$ cat config.mk
export PLATFORM = ihp-sg13g2
export DESIGN_NAME = i2s_encoder
export DESIGN_NICKNAME = d
export VERILOG_FILES = /design/src/rtl/i2s_encoder.sv
export SDC_FILE = /design/constraint.sdc
export NUM_CORES = 1
export LEC_CHECK = 0
export ABC_CLOCK_PERIOD_IN_PS = 1200
export BUFFER_PORTS_ARGS = -buffer_cell sg13g2_buf_4
export CORE_UTILIZATION = 58
export DETAILED_ROUTE_END_ITERATION = 7
export HOLD_SLACK_MARGIN = 0.1
export PLACE_DENSITY = 0.8
export SLEW_MARGIN = 20
export SYNTH_ARGS = -nofsm -noshare
export SYNTH_HDL_FRONTEND = slang
export SYNTH_SLANG_ARGS = --single-unit
$ cat constraint.sdc
create_clock -name clk -period 1.2 [get_ports clk]
set_input_delay 0 -clock clk [delete_from_list [all_inputs] [get_ports clk]]
set_output_delay 0 -clock clk [all_outputs]
set_load 0.02 [all_outputs]
$ cat src/rtl/i2s_encoder.sv
// Free-running Philips I2S transmitter: divides clk into LRCLK and BCLK and
// shifts out one coherent 16-bit left/right sample pair per frame, MSB-first.
module i2s_encoder #(
    parameter logic [9:0] LRCLK_DIV = 10'd511,
    parameter logic [3:0] BCLK_DIV  = 4'd3
) (
    input  logic        clk,
    input  logic        rst,
    input  logic [15:0] r_chan_i,
    input  logic [15:0] l_chan_i,
    output logic        lrclk_o,
    output logic        bclk_o,
    output logic        dacdat_o
);

    localparam logic [10:0] FRAME_LEN = {1'b0, LRCLK_DIV} + 11'd1;
    localparam logic [9:0]  HALF_LEN  = FRAME_LEN[10:1];
    localparam logic [4:0]  BCLK_LEN  = {1'b0, BCLK_DIV} + 5'd1;
    localparam logic [3:0]  BCLK_HALF = BCLK_LEN[4:1];

    logic [9:0]  fc_q, fc_d;
    logic [3:0]  bc_q, bc_d;
    logic [9:0]  slot_q, slot_d;
    logic [15:0] lhold_q, rhold_q;
    logic        lrclk_q, lrclk_d;
    logic        bclk_q, bclk_d;
    logic        dacdat_q, dacdat_d;

    logic [15:0] hold_sel;
    logic [3:0]  bit_idx;

    // Counter next state; slot realigns at both half-frame boundaries.
    always_comb begin
        fc_d   = (fc_q == LRCLK_DIV) ? 10'd0 : fc_q + 10'd1;
        bc_d   = (bc_q == BCLK_DIV) ? 4'd0 : bc_q + 4'd1;
        slot_d = slot_q;
        if (fc_d == 10'd0 || fc_d == HALF_LEN) begin
            slot_d = 10'd0;
        end else if (bc_q == BCLK_DIV) begin
            slot_d = slot_q + 10'd1;
        end
    end

    // Outputs decode the current counter state and are registered below,
    // which gives the fixed one-clk lag; slot 0 is the I2S one-bit delay.
    always_comb begin
        lrclk_d  = (fc_q >= HALF_LEN);
        bclk_d   = (bc_q >= BCLK_HALF);
        hold_sel = lrclk_d ? rhold_q : lhold_q;
        bit_idx  = 4'(5'd16 - slot_q[4:0]);
        dacdat_d = 1'b0;
        if (slot_q != 10'd0 && slot_q <= 10'd16) begin
            dacdat_d = hold_sel[bit_idx];
        end
    end

    // NOTE: state registers use non-blocking assignments so every register
    // samples the pre-edge values, independent of statement order.
    always_ff @(posedge clk) begin
        if (rst) begin
            fc_q     <= '0;
            bc_q     <= '0;
            slot_q   <= '0;
            lhold_q  <= '0;
            rhold_q  <= '0;
            lrclk_q  <= 1'b0;
            bclk_q   <= 1'b0;
            dacdat_q <= 1'b0;
        end else begin
            fc_q     <= fc_d;
            bc_q     <= bc_d;
            slot_q   <= slot_d;
            lrclk_q  <= lrclk_d;
            bclk_q   <= bclk_d;
            dacdat_q <= dacdat_d;
            // Both channels latch on the same edge so the pair stays coherent.
            if (fc_q == 10'd0) begin
                lhold_q <= l_chan_i;
                rhold_q <= r_chan_i;
            end
        end
    end

    assign lrclk_o  = lrclk_q;
    assign bclk_o   = bclk_q;
    assign dacdat_o = dacdat_q;

endmodule

Yosys cells after proc, flatten, opt, wreduce, memory -nomap -nowiden
Cells that the tools add are included.
W data, S select, Z words.

cells by class
  equal/unequal tests = 3
  bitwise logic cells = 1
  shift-type cells = 0
  add/sub/neg operators = 4
  muxes and demuxes = 4
  multipliers = 0
  divide/modulo/power cells = 0
  reductions and logical operators = 8
  $lt $le $gt $ge = 4

operators by type and width
  kind                     count
  $add A10 B1 Y10 const B  2
  $eq A10 B9 Y1 const B    2
  $logic_not A10 Y1        2
  $mux W16                 1
  $ge A10 B9 Y1 const B    1
  $le A10 B5 Y1 const B    1
  $mux W10                 1
  $reduce_bool A10 Y1      1
  $reduce_or A2 Y1         3
  $lt A4 B5 Y1 const B     1
  $add A4 B1 Y4 const B    1
  $bmux W1 S4              1
  $eq A4 B2 Y1 const B     1
  $ge A4 B2 Y1 const B     1
  $sub A1 B4 Y4 const A    1
  $logic_and A1 B1 Y1      1
  $logic_or A1 B1 Y1       1
  $mux W1                  1
  $not A1 Y1               1

storage, ports and cells
  output and inout port bits = 3
  bits of input ports = 34
  memories = 0
  ROM bits = 0
  logic and storage cells = 32
  RAM bits = 0
  bits in registers = 59
  latch bits = 0

Longest topological paths before layout
Gate-level depths: netlist of run 1.

  depth in word-level cells = 5
  gate-level depth with buffers = 6
  gate-level depth less buffers = 5

Least setup slack after synthesis of run 1
OpenSTA, ideal clock, no wires.

  path kind = reg-to-reg
  from = register fc_q[0]
  to = register slot_q[7]
  buffers on the path = 1
  required time = 1.075 ns
  slack = 0.149 ns
  cell stages (with the launch flop) = 7
  arrival = 0.925 ns
  library setup time = 0.125 ns
  period minus slack after synthesis = 1.051 ns
  path through = dfrbpq_1 -> and4_2 -> nand4_1 -> nor2_2 -> a21o_2 -> buf_8 -> a21oi_2

between the ends
  word-level cells in the longest chain between the ends = 5
  elaborated cells on any way between the ends = 7
  those cells by class = add/sub: 1; eq/ne: 2; mux: 1; reduce/logical: 3

ends and longest elaborated chain
  element                                                    line  source
  start, declared                                            21    logic [9:0] fc_q, fc_d;
  start signal, assigned                                     61    fc_q <= '0;
  start signal, assigned                                     70    fc_q <= fc_d;
  $add A10 B1 Y10 / $eq A10 B9 Y1 (equally long branches)    34    fc_d = (fc_q == LRCLK_DIV) ? 10'd0 : fc_q + 10'd1;
  $mux W10 (*)                                               34
  $eq A10 B9 Y1 / $logic_not A10 Y1 (equally long branches)  37    if (fc_d == 10'd0 || fc_d == HALF_LEN) begin
  $logic_or A1 B1 Y1 (*)                                     37
  $reduce_or A2 Y1 (no source line) (*)                      -
  end signal, assigned                                       72    slot_q <= slot_d;
  end, declared                                              23    logic [9:0] slot_q, slot_d;

Mark *: on every way between the ends. The rest lies on a longest branch, timed or not.
A chain may end at the register's enable or synchronous reset.

Worst setup path in the final report of run 1
  from = register fc_q[5]
  to = register rhold_q[13]

between the ends
  word-level cells in the longest chain between the ends = 1

ends and longest elaborated chain
  element               line  source
  $logic_not A10 Y1     77    if (fc_q == 10'd0) begin
  end signal, assigned  79    rhold_q <= r_chan_i;
  end, declared         24    logic [15:0] lhold_q, rhold_q;

No other way between the ends.

==> flow_summary.json, run 1 <==
{
  "grt_first_pass_wirelength_um": 16600,
  "synth_area_leader_cell": "dfrbpq_1",
  "path_max_fanout": 7,
  "yosys_most_used_dff": "dfrbpq_1",
  "core_region_area_sq_um": 8620,
  "status": "finished, violations left",
  "antenna_found_initial": 0,
  "cts_tree": "done",
  "fin_nets": 499,
  "clock_skew_ns": 0.00681,
  "cp_data_required_time_ns": 1.39,
  "slew_viol_final": 0,
  "synth.ff_latch_count": 59,
  "grt_pass1_vias": 2640,
  "fmax_mhz": 875,
  "worst_pin_slew_ns": 0.227,
  "grt_max_degree": 17,
  "seq_area_frac_synth": 0.544,
  "initial_core_util": 0.616,
  "worstPathArrival_ns": 1.34,
  "groute.usage.overall": 0.0872,
  "ff_latch_area_sq_um": 2890,
  "period_share": 0.952,
  "synth_top_area_share": 0.544,
  "yosysWarnings": 1,
  "area_growth_pct": 39.1,
  "multiInputGateArea_sq_um": 2210,
  "n_antenna_cell": 0,
  "slew_headroom": 0.909,
  "rows": 24,
  "gp_congestion": 0.497,
  "vias_per_cell": 5.61,
  "violations": "max-fanout violations",
  "final_cells": 468,
  "htreeDepth": 4,
  "crit_type": "reg -> reg",
  "wl_um": 10800,
  "portBuffers": 36,
  "synth.area.top_cells": "dfrbpq_1, nand2_1, a21oi_1",
  "n_tap_cell": 0,
  "die_w_um": 131,
  "fp.dieH_um": 131,
  "finalHoldViolCount": 0,
  "dieArea_sq_um": 17100,
  "dpl_cell_area_sq_um": 6360,
  "vias": 2626,
  "gr-total-overflow": 0,
  "worst_setup_path_start_kind": "flop",
  "root_buffer": "buf_4",
  "synth.most_common_cell": "nand2_1",
  "fin_tns_setup_ns": 0,
  "hp-class": "in -> reg",
  "maxCapViolCount": 0,
  "cts_sinks": 59,
  "ios": 37,
  "ir_drop_uv": 9350,
  "first_pass_iters": 4,
  "drt_iter0_markers": 219,
  "leakagePower_nw": 144,
  "ant_nets": 0,
  "clkLatencyLatePin_ns": 0.33,
  "power.total_mw": 4.90,
  "setup_viol": 0,
  "end_kind": "flop",
  "fill_cells": 268,
  "place_hpwl_um": 6720,
  "cpPeakStageDelay_ns": 0.27,
  "yosysUniqueCellTypes": 36,
  "wl_per_cell_um": 23.0,
  "slowest_stage": "and3_2",
  "fin_crit_ns": 1.14,
  "drc": 0,
  "drive_above_1_share": 0.177,
  "netlist_area_sq_um": 5310,
  "syn_area_per_cell_sq_um": 17.8,
  "synthCells": 299,
  "drv_fanout": 1,
  "cp_cell_sequence": "nor4_1 -> and3_2 -> buf_2 -> nand2_1 -> a21oi_1",
  "synth.top_cells.by_count": "nand2_1, dfrbpq_1, a21oi_1",
  "finalInstanceArea_sq_um": 7380,
  "hold_ws_ns": 0.224,
  "path_clk_slew_ns": 0.03,
  "cts_buffers": 17,
  "p_per_area_nw_per_um2": 664,
  "cts_buffer_depth": 2,
  "dp_cells": 407
}
-- sequential cells by signal, indices dropped and copies added, names as in the netlist --
name / flops
bc_q: 4
bclk_o: 1
dacdat_o: 1
fc_q: 10
lhold_q: 16
lrclk_o: 1
rhold_q: 16
slot_q: 10
-- stage by stage --
step / worst slack, ns / utilization
2_1_floorplan: 0.149 / -
3_3_place_gp: 0.0478 / 0.738
3_5_place_dp: 0.0212 / 0.738
4_1_cts: 0.00619 / 0.849
5_1_grt: -0.00411 / 0.856
6_report: 0.0571 / 0.856
-- area by class of cell --
type | instances | area share
Inverter | 6 | 0.00442
Sequential cell | 59 | 0.392
Clock inverter | 5 | 0.00369
Timing Repair Buffer | 108 | 0.190
Clock buffer | 17 | 0.0531
Tie cell | 59 | 0.0580
Multi-Input combinational cell | 214 | 0.299
-- kinds of logic after synthesis --
kind of cell | share of synthesized area
simple gates | 0.220
flops | 0.544
compound gates | 0.0888
buf+inv | 0.0400
xor+xnor | 0.0519
mux | 0.0537
other cells | 0.00137
-- routing by layer --
metal   global-route usage  vias to the layer above  routed length, um
Metal1                   -                     1343                  -
Metal2               0.239                     1190               6230
Metal3               0.117                       93               4060
Metal4             0.00873                        0                486
Metal5                   0                        -                  0
-- final timing paths --
path / to / startpoint / cells past startpoint / slack (ns)
worst max-delay path: rhold_q[13] / fc_q[5] / 5 / 0.06
worst min-delay path: rhold_q[3] / r_chan_i[3] / 4 / 0.22
worst max register to register: rhold_q[13] / fc_q[5] / 5 / 0.06
worst min register to register: bc_q[0] / bc_q[0] / 1 / 0.28
-- power by group --
part / switching, mW / internal [mW]
sequential: 0.0485 / 2.81
combinational: 0.229 / 0.236
clock: 0.568 / 1.01
total: 0.846 / 4.06
-- worst max-delay path: cells and delay by family, from the launching register on --
kind                   cells  cell delay (ns)
AND/OR/NAND/NOR            3             0.57
buffers and inverters      1             0.15
flip-flops                 1             0.21
AO/OA/AOI/OAI              1             0.09
-- what timing repair did --
| action | CTS | global route |
|---|---|---|
| setup endpoints to repair | 0 | 39 |
| resized for setup | 0 | 7 |
| hold buffers | 33 | 0 |
| setup buffers | 0 | 6 |
| endpoints found under the hold margin | 36 | 0 |
-- cells in the final DEF, fill, tap and decap left out, types with 2 or more instances in the layout --
cell and instances:
xor2_1 6, mux4_1 7, nand2b_1 2, nor2_1 18, inv_1 11, nor2b_1 4
buf_8 18, xnor2_1 13, nand2_1 72, a21oi_1 36, buf_4 38, dlygate4sd3_1 33
nand4_1 7, buf_1 27, o21ai_1 6, a21o_1 2, nor2_2 9, tiehi 59
nor3_1 3, nand3_1 5, dfrbpq_1 57, dfrbpq_2 2, and2_1 4, buf_2 9
a22oi_1 2, nor4_1 4
No activity file was read; power rests on OpenSTA's default activity.
==> inputs of run 2 (changes only) <==
Settings changed: CORE_ASPECT_RATIO from default to 1.5.
==> run 2 against run 1 <==
The flow still finishes with violations (max-fanout violations). Count of clock-buffer cells in the layout is the same. Non-clock buffer count decreased by 2. Die area grew 0.80%. Routed wire length is 6.7% lower. Flip-flop and latch count is the same. Global-route usage decreased by 0.16 points. Via count decreased by 3.1%. Maximum frequency rose by 2.9%. Sequential share of layout area decreased by 0.073 points. Setup slack improved by 0.032 ns. Utilization fell by 1.8 points. Critical path depth increased by 1. Critical endpoint is now dacdat_o.
==> flow_summary.json, run 2 (same netlist as run 1, synthesis figures left out) <==
{
  "status": "finished, violations left",
  "violations": "max-fanout violations",
  "p_sw_frac": 0.168,
  "utilization": 0.838,
  "setup_viol": 0,
  "vias_per_cell": 5.46,
  "cp_data_required_time_ns": 1.40,
  "initial_core_util": 0.602,
  "path_clk_slew_ns": 0.03,
  "grt_max_degree": 17,
  "leakagePower_nw": 151,
  "drc": 0,
  "worst-path-buf-inv": 1,
  "wl_per_cell_um": 21.6,
  "portBuffers": 36,
  "fin_tns_setup_ns": 0,
  "crit_type": "reg -> reg",
  "n_antenna_cell": 0,
  "worst_pin_slew_ns": 0.218,
  "power_switching_mw": 0.823,
  "r2r_end": "dacdat_o",
  "n_tap_cell": 0,
  "area_growth_pct": 39.3,
  "power.total_mw": 4.89,
  "gr-total-overflow": 0,
  "cts_sinks": 59,
  "ant_nets": 0,
  "maxCapViolCount": 0,
  "p_int_mw": 4.06,
  "grt_pass1_vias": 2491,
  "htreeDepth": 4,
  "fp.dieH_um": 152,
  "die_w_um": 113,
  "rr_startpoint": "slot_q[1]",
  "cts_buffer_depth": 2,
  "p_per_area_nw_per_um2": 661,
  "root_buffer": "buf_4",
  "slew_headroom": 0.913,
  "place_hpwl_um": 6940,
  "ir_drop_uv": 8260,
  "top_regs": "lhold_q (16), rhold_q (16)",
  "min_to": "lhold_q[4]",
  "p_seq_frac": 0.584,
  "end_kind": "flop",
  "core_region_area_sq_um": 8820,
  "fin_nets": 497,
  "dp_slack_ns": 0.0133,
  "final_cell_mix": "nand2_1, tiehi, dfrbpq_1, buf_4, a21oi_1",
  "first_pass_iters": 4,
  "grt_first_pass_wirelength_um": 16100,
  "ff2ff_setup_slack_ns": 0.09,
  "worst_slack_ns": 0.0893,
  "pwr-share-clk": 0.321,
  "worstPathArrival_ns": 1.31,
  "comb_power_share": 0.095,
  "groute.usage.overall": 0.0855,
  "slew_viol_final": 0,
  "worst_setup_path_start_kind": "flop",
  "final_cells": 466,
  "vias": 2545,
  "fmax_mhz": 900,
  "drive_above_1_share": 0.178,
  "finalHoldViolCount": 0,
  "antenna_found_initial": 0,
  "hold_depth": 4,
  "dieArea_sq_um": 17200,
  "dp_cells": 407,
  "cp_top_family": "multiplexers",
  "layout_commonest_cell": "nand2_1",
  "slowest_stage": "mux4_1",
  "cp_cell_sequence": "buf_1 -> mux4_1 -> and4_1 -> a21o_1 -> o21ai_1 -> nand3b_1",
  "clock_skew_ns": 0.00464,
  "path_max_fanout": 7,
  "cpPeakStageDelay_ns": 0.24,
  "wl_um": 10100,
  "drv_fanout": 1,
  "rows": 30,
  "cts_tree": "done",
  "r2r_cells": 6,
  "hp-class": "in -> reg",
  "clkLatencyLatePin_ns": 0.33,
  "fin_crit_ns": 1.11,
  "gp_congestion": 0.492,
  "period_share": 0.926,
  "hold_start": "l_chan_i[4]",
  "drt_iter0_markers": 141,
  "ios": 37,
  "cts_buffers": 17
}
run 2: cell type report:
class                   instances  area [sq um]
clock buffers                  17           392
clock inverters                 5          27.2
fillers                       296          1420
inverters                       6          32.7
multi-input cells             214          2220
flip-flops and latches         59          2890
tie cells                      59           428
repair buffers                106          1400
run 2: stage by stage:
stage               area, sq um  hold WS (ns)
floorplan                  5730         0.106
global placement           6370         0.171
detailed placement         6370         0.172
CTS                        7330         0.207
global route               7390         0.191
finish                     7390         0.220
run 2: what timing repair did:
item | CTS | global route
endpoints found under the setup margin | 0 | 31
gates resized for setup | 0 | 5
endpoints found under the hold margin | 54 | 0
setup buffers | 0 | 4
hold buffers | 33 | 0
run 2: power by group through the flow:
stage          clock [mW]  combinational, mW  sequential, mW
2_1_floorplan           0              0.228            2.86
3_3_place_gp            0              0.361            2.88
3_5_place_dp            0              0.371            2.88
4_1_cts              1.59              0.442            2.85
5_1_grt              1.68              0.508            2.86
6_report             1.57              0.465            2.86
run 2: worst reg2reg max path: cells and delay by family (launching register included):
kind / cells / stage delay, ns
multiplexers: 1 / 0.24
AND/OR/NAND/NOR: 2 / 0.18
AO/OA/AOI/OAI: 2 / 0.21
buffers and inverters: 1 / 0.13
flip-flops: 1 / 0.22
run 2: worst max-delay path by stage:
stage	from	endpoint	depth (start not counted)
2_1_floorplan	fc_q[0]	slot_q[7]	6
3_3_place_gp	slot_q[1]	dacdat_o	6
3_5_place_dp	slot_q[1]	dacdat_o	6
4_1_cts	slot_q[1]	dacdat_o	6
5_1_grt	fc_q[0]	rhold_q[5]	6
6_report	slot_q[1]	dacdat_o	6
run 2: routing by layer:
layer	global-route usage	vias up	wire, um
Metal5	0	-	0
Metal4	0.00373	0	509
Metal3	0.104	75	3440
Metal2	0.249	1134	6100
Metal1	-	1336	-
==> inputs of run 3 (changes only) <==
Settings changed: ABC_AREA from default to 1, CORE_UTILIZATION 58 to 57, GPL_ROUTABILITY_DRIVEN from default to 0, PLACE_DENSITY 0.8 to 0.79.
==> run 3 against run 2 <==
The flow still finishes with violations (max-fanout violations). Count of clock-buffer cells in the layout stayed put. Area after synthesis is 2.5% lower. Largest power group unchanged. Via count is 5.0% higher. Worst hold slack better by 0.036 ns. Critical path type unchanged.
==> flow_summary.json, run 3 <==
{
  "status": "finished, violations left",
  "violations": "max-fanout violations",
  "hp-class": "in -> reg",
  "vias": 2671,
  "synth.area.top_cells": "dfrbpq_1, a21oi_1, o21ai_1",
  "leakagePower_nw": 150,
  "worst_pin_slew_ns": 0.193,
  "groute.usage.overall": 0.0891,
  "drive_above_1_share": 0.165,
  "fin_crit_ns": 1.14,
  "routed-wl-metal4_um": 821,
  "layout_commonest_cell": "tiehi",
  "grt_first_pass_wirelength_um": 16500,
  "power.total_mw": 4.93,
  "end_kind": "flop",
  "wl_per_cell_um": 19.9,
  "maxCapViolCount": 0,
  "period_share": 0.948,
  "cts_tree": "done",
  "ant_nets": 0,
  "ir_drop_uv": 7840,
  "slew_headroom": 0.923,
  "synth.top_cells.by_count": "dfrbpq_1, inv_1, a21oi_1",
  "cp_cell_sequence": "or2_1 -> nor3_2 -> nand3_1 -> buf_4 -> buf_1 -> buf_1 -> o21ai_1 -> a21oi_1",
  "portBuffers": 36,
  "cp_top_family": "simple AND/OR/NAND/NOR gates",
  "dieArea_sq_um": 17100,
  "fill_cells": 322,
  "drv_fanout": 1,
  "n_tap_cell": 0,
  "cts_buffers": 17,
  "top_regs": "lhold_q (16), rhold_q (16)",
  "cpPeakStageDelay_ns": 0.20,
  "clkLatencyLatePin_ns": 0.33,
  "yosysUniqueCellTypes": 25,
  "drt_iter0_markers": 279,
  "yosys_most_used_dff": "dfrbpq_1",
  "area_growth_pct": 41.9,
  "cts_sinks": 59,
  "wl_um": 10200,
  "route.metal3.wl_um": 3390,
  "synth.ff_latch_count": 59,
  "synth_area_leader_cell": "dfrbpq_1",
  "setup_viol": 0,
  "htreeDepth": 4,
  "dp_cells": 456,
  "fmax_mhz": 879,
  "yosysWarnings": 1,
  "final_cell_mix": "tiehi, dfrbpq_1, inv_1, a21oi_1, buf_4",
  "cts_buffer_depth": 2,
  "fin_tns_setup_ns": 0,
  "path_clk_slew_ns": 0.03,
  "p_per_area_nw_per_um2": 671,
  "worstPathArrival_ns": 1.35,
  "netlist_area_sq_um": 5170,
  "vias_per_cell": 5.18,
  "initial_core_util": 0.590,
  "fin_nets": 547,
  "antenna_found_initial": 0,
  "drc": 0,
  "rows": 30,
  "root_buffer": "buf_4",
  "finalHoldViolCount": 0,
  "place_hpwl_um": 7050,
  "worst-path-buf-inv": 3,
  "crit_type": "reg -> reg",
  "final_cells": 516,
  "wl_metal2_um": 6010,
  "cp_common_cell": "buf_1",
  "path_max_fanout": 6,
  "grt_pass1_vias": 2683,
  "fp.dieH_um": 152,
  "first_pass_iters": 4,
  "synth.most_common_cell": "dfrbpq_1",
  "ios": 37,
  "clock_skew_ns": 0.00607,
  "die_w_um": 113,
  "slew_viol_final": 0,
  "dp_slack_ns": 0.0104,
  "synthCells": 341,
  "gr-total-overflow": 0,
  "synth_top_area_share": 0.559,
  "n_antenna_cell": 0,
  "seq_area_frac_synth": 0.559,
  "worst_setup_path_start_kind": "flop",
  "grt_max_degree": 17,
  "syn_area_per_cell_sq_um": 15.2,
  "cp_data_required_time_ns": 1.41,
  "core_region_area_sq_um": 8760,
  "slowest_stage": "dfrbpq_2",
  "worst_slack_ns": 0.0627
}
==> run 3: cell type report <==
class                           instances  area [sq um]  area share
Clock inverter                          5          27.2     0.00371
Clock buffer                           17           392      0.0534
Multi-Input combinational cell        215          1920       0.261
Tie cell                               59           428      0.0583
Timing Repair Buffer                  107          1380       0.188
Inverter                               54           301      0.0410
Sequential cell                        59          2890       0.394
==> run 3: per-layer routing <==
| layer | global-route usage | share of wire |
|---|---|---|
| Metal2 | 0.262 | 0.59 |
| Metal4 | 0.00107 | 0.080 |
| Metal3 | 0.109 | 0.33 |
| Metal5 | 0 | 0.0023 |
==> run 3: final timing paths <==
| kind | from | endpoint | slack, ns | cells after the start |
|---|---|---|---|---|
| min reg2reg | fc_q[0] | fc_q[0] | 0.28 | 1 |
| min | l_chan_i[8] | lhold_q[8] | 0.26 | 4 |
| max reg2reg | fc_q[0] | rhold_q[1] | 0.06 | 8 |
| max | fc_q[0] | rhold_q[1] | 0.06 | 8 |
==> run 3: logic make-up (layout without fill, tap and decap cells) <==
family          Yosys count  count (layout)  synth area share
flops                    59              59             0.559
simple gates            123             123             0.196
buf+inv                  66             183            0.0750
other cells               1              59           0.00140
compound gates           86              86             0.152
xor+xnor                  6               6            0.0168
==> run 3: per-stage QoR <==
step                      hold slack, ns  cell area (sq um)  utilization
after floorplan                    0.140               5600            -
final                              0.256               7340        0.838
after detailed placement           0.208               6300        0.719
after CTS                          0.244               7260        0.828
after global routing               0.230               7340        0.838
after global placement             0.205               6300        0.719
==> run 3: worst min-delay path, delay by kind of cell <==
family | cells | cell delay, ns
compound gates | 2 | 0.11
buf+inv | 2 | 0.44
==> run 3: timing repair <==
item	in CTS	in global routing
hold buffers	33	0
gates resized for setup	0	12
endpoints found under the setup margin	0	42
hold endpoints to repair	44	0
setup buffers	0	5
==> run 3: power by group <==
group	switching (mW)	internal, mW	total [mW]
clock network	0.561	1.02	1.58
logic	0.240	0.227	0.467
registers	0.0471	2.84	2.88
